### src/rtl/morv_bus_pkg.sv
// Shared types and bus widths for the two-master memory bus arbiter.
// Pure declarations; no logic, no latency, no backpressure.
package morv_bus_pkg;

   localparam int ADDR_W = 32;
   localparam int DATA_W = 32;
   localparam int STRB_W = 4;
   localparam int N_MST  = 2;

   typedef enum logic {
      IDLE = 1'b0,
      BUSY = 1'b1
   } state_t;

   typedef logic mst_idx_t;

endpackage

### src/rtl/morv_rr_arbiter2.sv
// Two-way round-robin pick: on a tie the master not granted last wins, a lone requester always wins.
// Purely combinational, zero latency; never stalls, valid simply follows any request.
module morv_rr_arbiter2
   import morv_bus_pkg::*;
(
   input  logic [N_MST-1:0] req,
   input  logic             last,
   output logic             grant,
   output logic             valid
);

   always_comb begin
      valid = |req;
      grant = 1'b0;
      if (req == 2'b11)
         grant = ~last;
      else
         grant = req[1];
   end

endmodule

### src/rtl/morv_bus_arbiter.sv
// Shares one memory bus between CPU (0) and DMA/debug (1): 1 idle arbitration cycle, then BUSY until ready or timeout.
// Completion is same-cycle with ready; a silent slave is cut off after TIMEOUT BUSY cycles with an error pulse.
module morv_bus_arbiter
   import morv_bus_pkg::*;
#(
   parameter int TIMEOUT = 16
) (
   input  logic                          clk,
   input  logic                          rst,
   input  logic [N_MST-1:0]              m_req,
   input  logic [N_MST-1:0][ADDR_W-1:0]  m_address,
   input  logic [N_MST-1:0][DATA_W-1:0]  m_wdata,
   input  logic [N_MST-1:0]              m_write,
   input  logic [N_MST-1:0][STRB_W-1:0]  m_wstrb,
   output logic [N_MST-1:0][DATA_W-1:0]  m_rdata,
   output logic [N_MST-1:0]              m_ready,
   output logic [N_MST-1:0]              m_err,
   output logic                          s_valid,
   output logic [ADDR_W-1:0]             address,
   output logic [DATA_W-1:0]             wdata,
   output logic                          write,
   output logic [STRB_W-1:0]             wstrb,
   input  logic [DATA_W-1:0]             rdata,
   input  logic                          ready
);

   localparam int CNT_W = (TIMEOUT > 1) ? $clog2(TIMEOUT) : 1;
   localparam logic [CNT_W-1:0] CNT_LAST = (TIMEOUT > 0) ? CNT_W'(TIMEOUT - 1) : '1;

   state_t           state;
   mst_idx_t         grant_q;
   mst_idx_t         last_q;
   mst_idx_t         arb_grant;
   logic             arb_valid;
   logic [CNT_W-1:0] cnt;
   logic             busy;
   logic             timeout_hit;
   logic             done;

   morv_rr_arbiter2 u_rr (
      .req   (m_req),
      .last  (last_q),
      .grant (arb_grant),
      .valid (arb_valid)
   );

   assign busy        = (state == BUSY);
   assign timeout_hit = (TIMEOUT > 0) && (cnt == CNT_LAST);
   assign done        = busy && (ready || timeout_hit);

   always_ff @(posedge clk or posedge rst) begin
      if (rst) begin
         state   <= IDLE;
         grant_q <= 1'b0;
         last_q  <= 1'b1;
         cnt     <= '0;
      end else begin
         case (state)
            IDLE: begin
               if (arb_valid) begin
                  grant_q <= arb_grant;
                  cnt     <= '0;
                  state   <= BUSY;
               end
            end
            BUSY: begin
               if (done) begin
                  state  <= IDLE;
                  last_q <= grant_q;
               end else if (cnt != '1) begin
                  // Saturate so an unbounded wait (TIMEOUT=0) can never wrap.
                  cnt <= cnt + CNT_W'(1);
               end
            end
         endcase
      end
   end

   always_comb begin
      s_valid = busy;
      address = '0;
      wdata   = '0;
      write   = 1'b0;
      wstrb   = '0;
      m_ready = '0;
      m_err   = '0;
      m_rdata = '0;
      if (busy) begin
         address = m_address[grant_q];
         wdata   = m_wdata[grant_q];
         write   = m_write[grant_q];
         wstrb   = m_wstrb[grant_q];
      end
      // ready beats a coincident timeout.
      if (done) begin
         m_ready[grant_q] = 1'b1;
         m_err[grant_q]   = !ready;
         m_rdata[grant_q] = ready ? rdata : '0;
      end
   end

endmodule

### config.mk
export PLATFORM = asap7
export DESIGN_NAME = morv_bus_arbiter
export DESIGN_NICKNAME = d
export VERILOG_FILES = /design/src/rtl/morv_bus_pkg.sv /design/src/rtl/morv_rr_arbiter2.sv /design/src/rtl/morv_bus_arbiter.sv
export SDC_FILE = /design/constraint.sdc
export NUM_CORES = 1
export LEC_CHECK = 0
export BUFFER_PORTS_ARGS = -buffer_cell BUFx2_ASAP7_75t_R
export CORE_MARGIN = 1.5
export CORE_UTILIZATION = 36
export CORNER = TC
export CTS_BUF_LIST = BUFx4_ASAP7_75t_R BUFx8_ASAP7_75t_R
export CTS_CLUSTER_SIZE = 10
export DETAILED_ROUTE_END_ITERATION = 8
export PLACE_DENSITY = 0.84
export RECOVER_POWER = 100
export SYNTH_ARGS = -nofsm -noshare
export SYNTH_HDL_FRONTEND = slang
export SYNTH_SLANG_ARGS = --single-unit
export TNS_END_PERCENT = 1
### constraint.sdc
# times in ps, capacitances in fF
create_clock -name clk -period 290 [get_ports clk]
set_input_delay 29 -clock clk [delete_from_list [all_inputs] [get_ports clk]]
set_output_delay 29 -clock clk [all_outputs]
set_load 0.5 [all_outputs]
Word-level counts from Yosys, hierarchy flattened
Index checks and enable logic that the tools add are counted.
{"block": "op_classes", "n_addsub": 1, "n_bitwise": 4, "n_reduce_logical": 8, "mux": 28, "eq_ne": 6, "magnitude_cmp": 2, "n_div": 0, "shifts": 0, "multipliers": 0}
{"cell": "$mux 32", "n": 8}
{"cell": "$and 64x64->64", "n": 1}
{"cell": "$mux 64", "n": 1}
{"cell": "$demux 32 s1", "n": 1}
{"cell": "$mux 4", "n": 6}
{"cell": "$pmux 4 s2", "n": 1}
{"cell": "$mux 1", "n": 7}
{"cell": "$add 4x1->4 const B", "n": 1}
{"cell": "$eq 4x4->1 const B", "n": 1}
{"cell": "$mux 2", "n": 2}
{"cell": "$ne 2x2->1 const B", "n": 2}
{"cell": "$ne 4x4->1 const B", "n": 1}
{"cell": "$reduce_and 2->1", "n": 2}
{"cell": "$reduce_and 3->1", "n": 1}
{"cell": "$and 2x2->2", "n": 1}
{"cell": "$eq 2x2->1 const B", "n": 1}
{"cell": "$logic_and 1x1->1", "n": 2}
{"cell": "$lt 1x2->1 const B", "n": 1}
{"cell": "$ne 2x1->1 const B", "n": 1}
{"cell": "$not 1->1", "n": 2}
{"cell": "$pmux 1 s2", "n": 1}
{"cell": "$reduce_or 2->1", "n": 1}
{"cell": "$demux 1 s1", "n": 1}
{"cell": "$ge 1x1->1 const B", "n": 1}
{"cell": "2 further kinds", "n": 2}
{"block": "totals", "input_bits": 175, "output_inout_bits": 138, "latch_bits": 0, "wordCells": 53, "mem_bits_ro": 0, "n_memories": 0, "mem_bits_rw": 0, "ff_bits": 7}

Logic depth before layout (Yosys ltp)
Gate-level depths: netlist of run 1.
{"block": "depth", "ltp_word": 6, "depth_mapped": 5, "mapped_depth_nobuf": 3}

Cells and area by module
Synthesis of run 1 repeated with hierarchy kept, for this count alone.
{"block": "unflattened", "cells_unflattened": 349, "area_unflattened_um2": 32.440}
{"module": "morv_bus_arbiter", "seq_area_each_um2": 2.654, "area_per_inst_um2": 32.178, "cells_each": 346, "instances": 1}
{"module": "morv_rr_arbiter2", "seq_area_each_um2": 0.000, "area_per_inst_um2": 0.262, "cells_each": 3, "instances": 1}

Worst setup path after synthesis of run 1
OpenSTA, ideal clock, no wires.
{"block": "synth_path", "path_kind": "flip-flop to output port", "from": "reg state, in the netlist s_valid", "to": "out m_rdata[10] (netlist bit)", "t_arrival_ps": 194.5, "stages_incl_launch_ff": 5, "setup_slack_ps": 66.5, "t_required_ps": 261.0, "path_buffers": 1, "cell_sequence": "DFFASRHQNx1 > INVx1 > AND3x1 > BUFx2 > AND2x2"}
{"item": "start: declaration", "line": "morv_bus_arbiter.sv:30", "text": "state_t state;"}
{"item": "start signal: assignment", "line": "morv_bus_arbiter.sv:53", "text": "state <= IDLE;"}
{"item": "start signal: assignment", "line": "morv_bus_arbiter.sv:63", "text": "state <= BUSY;"}
{"item": "start signal: assignment", "line": "morv_bus_arbiter.sv:68", "text": "state <= IDLE;"}
{"item": "end: declaration", "line": "morv_bus_arbiter.sv:15", "text": "output logic [N_MST-1:0][DATA_W-1:0] m_rdata,"}

Worst setup path after layout of run 1
{"block": "layout_path", "from": "reg grant_q", "to": "out address[25]"}
{"block": "layout_via", "elab_chain_len": 3}
{"item": "start: declaration", "line": "morv_bus_arbiter.sv:31", "text": "mst_idx_t grant_q;"}
{"item": "start signal: assignment", "line": "morv_bus_arbiter.sv:61", "text": "grant_q <= arb_grant;"}
{"item": "$mux 32 (implied by the code) (2 in a row)", "line": "morv_bus_arbiter.sv:89", "text": "address = m_address[grant_q];"}
{"item": "$mux 32", "line": "morv_bus_arbiter.sv:88", "text": "if (busy) begin"}
{"item": "end: declaration", "line": "morv_bus_arbiter.sv:19", "text": "output logic [ADDR_W-1:0] address,"}
No other way between the ends. The select of a mux whose other input is x is not followed.

==> flow_summary.json, run 1 <==
{
  "core_um2": 86.8,
  "ir_drop_v": 0.00427,
  "ys_warn_count": 1,
  "setup_ws_ps": -1.25,
  "synth_seq_cells": 7,
  "status": "finished, violations left",
  "dp_hpwl_um": 1380,
  "fmax_mhz": 3430,
  "initial_core_util_pct": 37.3,
  "area_delta_synth_final_pct": 84.4,
  "synth_top_area_share_pct": 45.7,
  "drv_cap": 0,
  "start_kind": "flip-flop",
  "synth_top_cell_by_area": "AND2x2",
  "grtUsageTotal_pct": 11.4,
  "maxSlewViolCount": 0,
  "tritoncts": "built",
  "clockBufferDepth": 2,
  "yosysUniqueCellTypes": 24,
  "cp-end-kind": "output pin",
  "die-height_um": 12.5,
  "critPathRequiredTime_ps": 261,
  "boundaryPins": 313,
  "grt_pass1_vias": 4285,
  "p_leak_nw": 60.9,
  "netlist_area_um2": 32.4,
  "syn_area_per_cell_um2": 0.0925,
  "critPathMaxFanout": 17,
  "final_core_util_pct": 68.8,
  "timing.slew.headroom_pct": 71.2,
  "final.setup_skew_ps": 1.16,
  "drc": 0,
  "dieArea_um2": 156,
  "drtAntennaViolNets": 0,
  "worst_pin_slew_ps": 92.1,
  "gr-total-overflow": 0,
  "cts_root_buf": "BUFx4",
  "portBuffers": 312,
  "place_ws_ps": 37.5,
  "avgRoutedWirePerCell_um": 2.24,
  "p_comb_share_pct": 90.2,
  "nets": 836,
  "fin_crit_sh_pct": 100,
  "p_sw_w": 0.000311,
  "htree_levels": 1,
  "clockPowerShare_pct": 4.2,
  "clk-insertion-delay-late_ps": 46,
  "power_density_mw_per_mm2": 14000,
  "cts_sinks": 7,
  "setup_viol": 2,
  "rsz0062_at_grt": "true",
  "grt_max_degree": 71,
  "layout-drive-gt1-share_pct": 78.0,
  "vias": 4401,
  "fin_crit_ps": 291,
  "hold_violations": 0,
  "clk_pin_slew_ps": 13,
  "grt_pass1_wl_um": 2250,
  "drt-total-wl_um": 1630,
  "hold_path.class": "in2async",
  "swShare_pct": 37.2,
  "worstPathArrival_ps": 262,
  "crit_type": "reg2out",
  "gp_congestion": 0.647,
  "first_iter_violations": 35,
  "p_seq_share_pct": 5.6,
  "yosysSeqAreaShare_pct": 8.20,
  "viasPerCell": 6.05,
  "firstDrtPassIters": 4,
  "rows": 34,
  "synth_area_leaders": "AND2x2, AO21x1, AND3x1, DFFASRHQNx1, BUFx2",
  "internal-power_w": 0.000525,
  "diodes": 0,
  "syn_inst": 350,
  "die_w_um": 12.5,
  "violations": "negative setup slack",
  "cts_buffers": 3
}
==> Yosys cell counts <==
master,number
AND2x2,169
AND3x1,34
AND3x2,1
AO21x1,71
AO32x1,1
AOI211x1,2
AOI21x1,2
AOI22x1,1
BUFx2,32
BUFx4f,1
BUFx6f,1
DFFASRHQNx1,7
INVx1,9
INVx3,1
NAND2x1,3
NOR2x1,2
NOR3x1,1
OA21x2,3
OAI21x1,1
OR2x2,1
OR3x1,3
OR4x1,2
OR4x2,1
TIEHIx1,1
==> path summary, 6_finish.rpt <==
kind | from | to | slack (ps) | cells after the start
worst max-delay path | grant_q | address[25] | -1 | 6
worst min-delay path | rst | cnt[3] | 14 | 3
worst max register to register | s_valid | cnt[0] | 68 | 5
worst min register to register | last_q | last_q | 63 | 1
max in group asynchronous | rst | last_q | 238 | 3
min in group clk | m_req[0] | grant_q | 14 | 3
==> stage by stage <==
step	hold slack, ps	instances	total power, W	cell area, um2	TNS (ps)
5_1_grt	15.1	728	0.000874	59.7	-137
3_5_place_dp	45.8	713	0.000710	56.0	0
6_report	13.7	728	0.000836	59.7	-1.60
4_1_cts	13.4	719	0.000751	56.6	-24.6
2_1_floorplan	23.2	356	0.000504	32.6	0
3_3_place_gp	44.0	713	0.000701	56.0	0
==> power by group through the flow <==
stage               sequential, W   clock, W  combinational (W)
global route            0.0000471  0.0000371           0.000790
finish                  0.0000466  0.0000353           0.000754
CTS                     0.0000455  0.0000355           0.000670
global placement        0.0000470          0           0.000654
detailed placement      0.0000477          0           0.000663
floorplan               0.0000454          0           0.000458
==> sequential cells by signal (all words and copies together) (netlist names) <==
register and count:
grant_q 1, last_q 1, s_valid 1, cnt 4
==> worst max-delay path: stages, from the launching register on <==
cell and delay, ps:
DFFASRHQNx1 74, BUFx6f 32, BUFx12f 22, AND2x2 24
AO21x1 22, AND2x2 19, BUFx2 19
==> cell usage in the layout (no fill, tap or decap), types with 2 or more instances in the layout <==
master / n
BUFx2: 310
AND2x2: 155
AO21x1: 71
AND3x1: 34
AND2x4: 14
BUFx3: 11
INVx1: 8
DFFASRHQNx1: 7
TIEHIx1: 7
BUFx6f: 6
BUFx12f: 5
BUFx4: 4
OA21x2: 3
NAND2x1: 3
OR3x1: 3
NOR2x1: 2
AOI21x1: 2
AOI211x1: 2
OR4x1: 2
==> repair_timing <==
item                       CTS  global route
hold buffers                 1             0
setup buffers                1             5
pin swaps                    2            10
setup endpoints to repair   60           101
hold endpoints to repair     6             0
cloned                       0             4
gates resized for setup      2            48
==> kinds of logic (layout without fill, tap and decap cells) <==
kind of cell    count (synthesis)  count (layout)  synth area share (%)
other cells                     1               7                 0.135
flops                           7               7                  8.20
buf+inv                        44             348                  9.46
simple gates                  217             217                  59.1
compound gates                 81              81                  23.1
==> routing by layer <==
layer / up-vias / wire (um) / GRT usage (%)
M3: 400 / 663 / 21.0
M1: 1748 / - / -
M5: 0 / 172 / 5.95
M6: 0 / 0 / 0
M4: 153 / 327 / 9.28
M2: 2100 / 467 / 20.5
M7: - / 0 / 0
==> area by class of cell <==
class	instances	area [um2]
Timing Repair Buffer	334	26.2
Inverter	10	0.729
Fill cell	484	27.1
Tie cell	7	0.306
Tap cell	68	1.98
Multi-Input combinational cell	298	27.4
Sequential cell	7	2.65
Clock buffer	4	0.408
No activity file was read; power rests on OpenSTA's default activity.
==> run 2: changes to the inputs <==
--- a/config.mk
+++ b/config.mk
@@ -7,12 +7,12 @@
 export LEC_CHECK = 0
 export BUFFER_PORTS_ARGS = -buffer_cell BUFx2_ASAP7_75t_R
 export CORE_MARGIN = 1.5
-export CORE_UTILIZATION = 36
+export CORE_UTILIZATION = 39
 export CORNER = TC
 export CTS_BUF_LIST = BUFx4_ASAP7_75t_R BUFx8_ASAP7_75t_R
 export CTS_CLUSTER_SIZE = 10
 export DETAILED_ROUTE_END_ITERATION = 8
-export PLACE_DENSITY = 0.84
+export PLACE_DENSITY = 0.9
 export RECOVER_POWER = 100
 export SYNTH_ARGS = -nofsm -noshare
 export SYNTH_HDL_FRONTEND = slang
==> constraint.sdc (replaced) <==
# times in ps, capacitances in fF
create_clock -name clk -period 360 [get_ports clk]
set_input_delay 36 -clock clk [delete_from_list [all_inputs] [get_ports clk]]
set_output_delay 36 -clock clk [all_outputs]
set_load 0.5 [all_outputs]
==> run 2 against run 1 <==
  * The flow now finishes without violations
  * Critical path type unchanged
  * Critical path depth is 1 lower
  * Register-to-register slack improved by 76 ps
  * Clock power fell by 19%
  * Power shrank 30%
  * Sequential power shrank 16%
  * Die area shrank 5.9%
  * Largest power group unchanged
==> flow_summary.json, run 2 (synthesis results as in run 1) <==
{
  "status": "complete, no violations",
  "cp-end-kind": "output pin",
  "largest_reg_flops": 4,
  "gp_congestion": 0.604,
  "regMostFlops": "cnt",
  "swShare_pct": 38.8,
  "final.setup_skew_ps": 1.15,
  "cts_root_buf": "BUFx4",
  "startpoint": "grant_q",
  "crit_cells": 5,
  "rsz0062_at_grt": "false",
  "r2r_slack_ps": 144,
  "tritoncts": "built",
  "p_seq_share_pct": 6.7,
  "power_density_mw_per_mm2": 10500,
  "layout-drive-gt1-share_pct": 77.4,
  "regToRegStartpoint": "cnt[0]",
  "drc": 0,
  "start_kind": "flip-flop",
  "path_cells": "BUFx6f, NOR2x1, BUFx2, AND3x1, BUFx2",
  "portBuffers": 312,
  "rows": 33,
  "fin_crit_sh_pct": 99.0,
  "rr_endpoint": "cnt[0]",
  "dieArea_um2": 147,
  "grtUsageTotal_pct": 12.0,
  "cts_buffers": 3,
  "core_um2": 80.8,
  "critPathRequiredTime_ps": 324,
  "setup_viol": 0,
  "drt-total-wl_um": 1540,
  "cpMostUsedCell": "BUFx2",
  "layout_common_cells": "BUFx2, AND2x2, AO21x1",
  "endpoint": "m_rdata[40]",
  "die-height_um": 12.1,
  "worstPathArrival_ps": 320,
  "critPathMaxFanout": 73,
  "fin_area_um2": 55.8,
  "place_ws_ps": 74.7,
  "grt_pass1_vias": 4244,
  "clockPowerShare_pct": 4.9,
  "p_sw_w": 0.000228,
  "worst_pin_slew_ps": 225,
  "critPathBufInv": 3,
  "cts_hold_buf": 0,
  "drv_cap": 0,
  "drtAntennaViolNets": 0,
  "diodes": 0,
  "avgRoutedWirePerCell_um": 2.17,
  "gr-total-overflow": 0,
  "clockBufferDepth": 2,
  "first_iter_violations": 95,
  "cpLargestDelayFamily": "buffers and inverters",
  "reg2reg_depth": 3,
  "grt_pass1_wl_um": 2260,
  "m3_length_um": 624,
  "htree_levels": 1,
  "nets": 821,
  "p_comb_share_pct": 88.5,
  "cts_resized": 0,
  "firstDrtPassIters": 4,
  "wl_m2_um": 453,
  "hold_violations": 0,
  "initial_core_util_pct": 40.0,
  "viasPerCell": 6.14,
  "fmax_mhz": 2810,
  "cts_sinks": 7,
  "die_w_um": 12.1,
  "setup_ws_ps": 3.57,
  "clk-insertion-delay-late_ps": 46,
  "final_common_cell": "BUFx2",
  "fin_crit_ps": 356,
  "hold_path.class": "in2async",
  "dp_hpwl_um": 1350,
  "internal-power_w": 0.000359,
  "crit_path_top_delay_cell": "DFFASRHQNx1",
  "boundaryPins": 313,
  "m4_length_um": 279,
  "maxSlewViolCount": 0,
  "area_delta_synth_final_pct": 72.4,
  "cts_setup_buffers": 0,
  "crit_type": "reg2out",
  "dpl_cell_area_um2": 55.4,
  "finalPower_w": 0.000587,
  "timing.slew.headroom_pct": 29.6,
  "clk_pin_slew_ps": 12,
  "routed.top_layer": "M5",
  "ir_drop_v": 0.00277,
  "slowest_delay_ps": 68,
  "p_leak_nw": 54.8,
  "setup_tns_ps": 0,
  "grt_max_degree": 74,
  "vias": 4363
}
-- run 2: layout make-up --
type                    count  area (um2)
fillers                   452        25.0
clock buffers               4       0.408
repair buffers            319        23.4
well taps                  66        1.92
multi-input cells         298        26.6
flip-flops and latches      7        2.65
inverters                  10       0.481
tie cells                   7       0.306
-- run 2: per-layer routing --
metal  track usage [%]  up-vias
M6                   0        0
M7                   0        -
M3                21.3      431
M1                   -     1718
M4                9.62      173
M2                21.0     2041
M5                7.59        0
-- run 2: power groups by stage --
stage / sequential, W / clock [W] / combinational, W
final: 0.0000392 / 0.0000285 / 0.000519
after global routing: 0.0000399 / 0.0000298 / 0.000546
after CTS: 0.0000392 / 0.0000284 / 0.000523
after detailed placement: 0.0000396 / 0 / 0.000522
after global placement: 0.0000393 / 0 / 0.000513
after floorplan: 0.0000366 / 0 / 0.000369
-- run 2: worst reg2reg max path, delay by kind of cell, from the launching register on --
family           cells  stage delay (ps)
AND/OR/NAND/NOR      1               65
flip-flops           1               83
AO/OA/AOI/OAI        2               50
-- run 2: metrics by stage --
| step | instances | util (%) | hold WS [ps] |
|---|---|---|---|
| floorplan | 356 | - | 30.2 |
| global placement | 707 | 68.6 | 50.5 |
| detailed placement | 707 | 68.6 | 51.5 |
| CTS | 711 | 69.1 | 2.46 |
| global route | 711 | 69.0 | 2.50 |
| finish | 711 | 69.0 | 1.40 |
-- run 2: worst min-delay path by stage --
| stage | startpoint | endpoint | cells past startpoint |
|---|---|---|---|
| 2_1_floorplan | rst | cnt[0] | 1 |
| 3_3_place_gp | rst | cnt[1] | 2 |
| 3_5_place_dp | rst | cnt[2] | 2 |
| 4_1_cts | rst | cnt[0] | 2 |
| 5_1_grt | rst | cnt[2] | 2 |
| 6_report | rst | cnt[2] | 2 |
==> run 3: changes to the inputs <==
--- a/config.mk
+++ b/config.mk
@@ -7,12 +7,12 @@
 export LEC_CHECK = 0
 export BUFFER_PORTS_ARGS = -buffer_cell BUFx2_ASAP7_75t_R
 export CORE_MARGIN = 1.5
-export CORE_UTILIZATION = 39
+export CORE_UTILIZATION = 36
 export CORNER = TC
 export CTS_BUF_LIST = BUFx4_ASAP7_75t_R BUFx8_ASAP7_75t_R
 export CTS_CLUSTER_SIZE = 10
 export DETAILED_ROUTE_END_ITERATION = 8
-export PLACE_DENSITY = 0.9
+export PLACE_DENSITY_LB_ADDON = 0.05
 export RECOVER_POWER = 100
 export SYNTH_ARGS = -nofsm -noshare
 export SYNTH_HDL_FRONTEND = slang
==> constraint.sdc (replaced) <==
# times in ps, capacitances in fF
create_clock -name clk -period 370 [get_ports clk]
set_input_delay 37 -clock clk [delete_from_list [all_inputs] [get_ports clk]]
set_output_delay 37 -clock clk [all_outputs]
set_load 0.5 [all_outputs]
==> run 3 against run 2 <==
  * Sequential cell count unchanged
  * Register-to-register slack better by 9 ps
  * Combinational power shrank 3%
  * Largest cell class unchanged
  * Critical path type unchanged
  * Clock-buffer cell count did not move
  * Largest power group unchanged
  * Via count fell by 1.8%
==> flow_summary.json, run 3 (synthesis results as in run 1) <==
{
  "crit_type": "reg2out",
  "power_density_mw_per_mm2": 10200,
  "multiInputGateArea_um2": 26.6,
  "cts_resized": 0,
  "grt_max_degree": 74,
  "fillerInstances": 549,
  "hold_violations": 0,
  "cts_root_buf": "BUFx4",
  "drtAntennaViolNets": 0,
  "layout_common_cells": "BUFx2, AND2x2, AO21x1",
  "status": "complete, no violations",
  "fin_crit_sh_pct": 93.0,
  "wl_m2_um": 487,
  "cpMostUsedCell": "BUFx2",
  "layout-drive-gt1-share_pct": 77.4,
  "rsz0062_at_grt": "false",
  "p_leak_nw": 54.9,
  "clk-insertion-delay-late_ps": 46,
  "setup_viol": 0,
  "grt_pass1_wl_um": 2200,
  "hold_path.class": "in2async",
  "regMostFlops": "cnt",
  "final.setup_skew_ps": 1.24,
  "fmax_mhz": 2910,
  "cts_hold_buf": 0,
  "die_w_um": 12.5,
  "cp-end-kind": "output pin",
  "boundaryPins": 313,
  "avgRoutedWirePerCell_um": 2.15,
  "tritoncts": "built",
  "m3_length_um": 580,
  "clockBufferDepth": 2,
  "cpLargestDelayFamily": "buffers and inverters",
  "worstPathArrival_ps": 307,
  "largest_reg_flops": 4,
  "nets": 822,
  "slowest_delay_ps": 70,
  "drt-total-wl_um": 1540,
  "rows": 34,
  "m4_length_um": 248,
  "drc": 0,
  "final_common_cell": "BUFx2",
  "gp_congestion": 0.580,
  "initial_core_util_pct": 37.3,
  "cts_sinks": 7,
  "fin_crit_ps": 344,
  "critPathMaxFanout": 73,
  "critPathBufInv": 3,
  "die-height_um": 12.5,
  "crit_path_top_delay_cell": "DFFASRHQNx1",
  "diodes": 0,
  "worst_pin_slew_ps": 211,
  "cts_buffers": 3,
  "gr-total-overflow": 0,
  "clk_pin_slew_ps": 12,
  "area_delta_synth_final_pct": 72.9,
  "worst_hold_slack_ps": 1.91,
  "setup_tns_ps": 0,
  "maxSlewViolCount": 0,
  "core_um2": 86.8,
  "dp_hpwl_um": 1330,
  "first_iter_violations": 95,
  "critPathRequiredTime_ps": 333,
  "grtUsageTotal_pct": 11.1,
  "dieArea_um2": 156,
  "ir_drop_v": 0.00415,
  "vias": 4286,
  "portBuffers": 312,
  "drv_cap": 0,
  "path_cells": "BUFx6f, NOR2x1, BUFx2, AND3x1, BUFx2",
  "regArea_um2": 2.65,
  "timing.slew.headroom_pct": 34.0,
  "start_kind": "flip-flop",
  "viasPerCell": 6.00,
  "htree_levels": 1,
  "firstDrtPassIters": 2,
  "cts_setup_buffers": 0,
  "grt_pass1_vias": 4034
}
run 3: changes by cell type in the layout (fill, tap and decap cells not counted):
cell / before / now
BUFx3: 3 / 4
run 3: power by group:
part           total [W]  internal (W)  switching (W)
Sequential     0.0000382     0.0000290     0.00000925
Clock          0.0000273     0.0000192     0.00000818
Combinational   0.000504      0.000302       0.000202
run 3: path summary, 6_finish.rpt:
| check | startpoint | endpoint | slack (ps) | depth (start not counted) |
|---|---|---|---|---|
| max | grant_q | m_rdata[42] | 26 | 5 |
| min | rst | cnt[1] | 2 | 2 |
| max reg2reg | cnt[0] | cnt[0] | 153 | 3 |
| min reg2reg | cnt[3] | cnt[3] | 62 | 1 |
| max in group asynchronous | rst | last_q | 332 | 2 |
| min in group clk | m_req[0] | grant_q | 23 | 3 |
run 3: metal layers:
layer	vias to the layer above	global-route usage (%)	part of all wire [%]
M1	1720	-	-
M2	1985	21.5	32
M3	398	19.2	38
M4	183	7.35	16
M5	0	7.13	14
M6	0	0	0
M7	-	0	0
run 3: through the flow:
| stage | util (%) | total power, W | cell area [um2] | setup slack (ps) | cells |
|---|---|---|---|---|---|
| final | 64.5 | 0.000570 | 56.0 | 26.0 | 714 |
| after global routing | 64.5 | 0.000601 | 56.0 | 15.2 | 714 |
| after CTS | 64.6 | 0.000576 | 56.0 | 30.8 | 714 |
| after detailed placement | 64.1 | 0.000548 | 55.6 | 81.1 | 710 |
| after global placement | 64.1 | 0.000545 | 55.6 | 83.9 | 710 |
| after floorplan | - | 0.000395 | 32.6 | 139 | 356 |
run 3: final cells by class:
| cell class | count | area share, % |
|---|---|---|
| clock buffers | 4 | 0.730 |
| inverters | 10 | 0.860 |
| multi-input cells | 298 | 47.5 |
| flip-flops and latches | 7 | 4.74 |
| well taps | 68 | 3.54 |
| tie cells | 7 | 0.547 |
| repair buffers | 320 | 42.1 |
run 3: worst register-to-register path, delay by kind of cell, from the launching register on:
kind	cells	stage delay (ps)
DFF	1	84
and+or+nand+nor	1	66
AOI/OAI and AO/OA	2	49
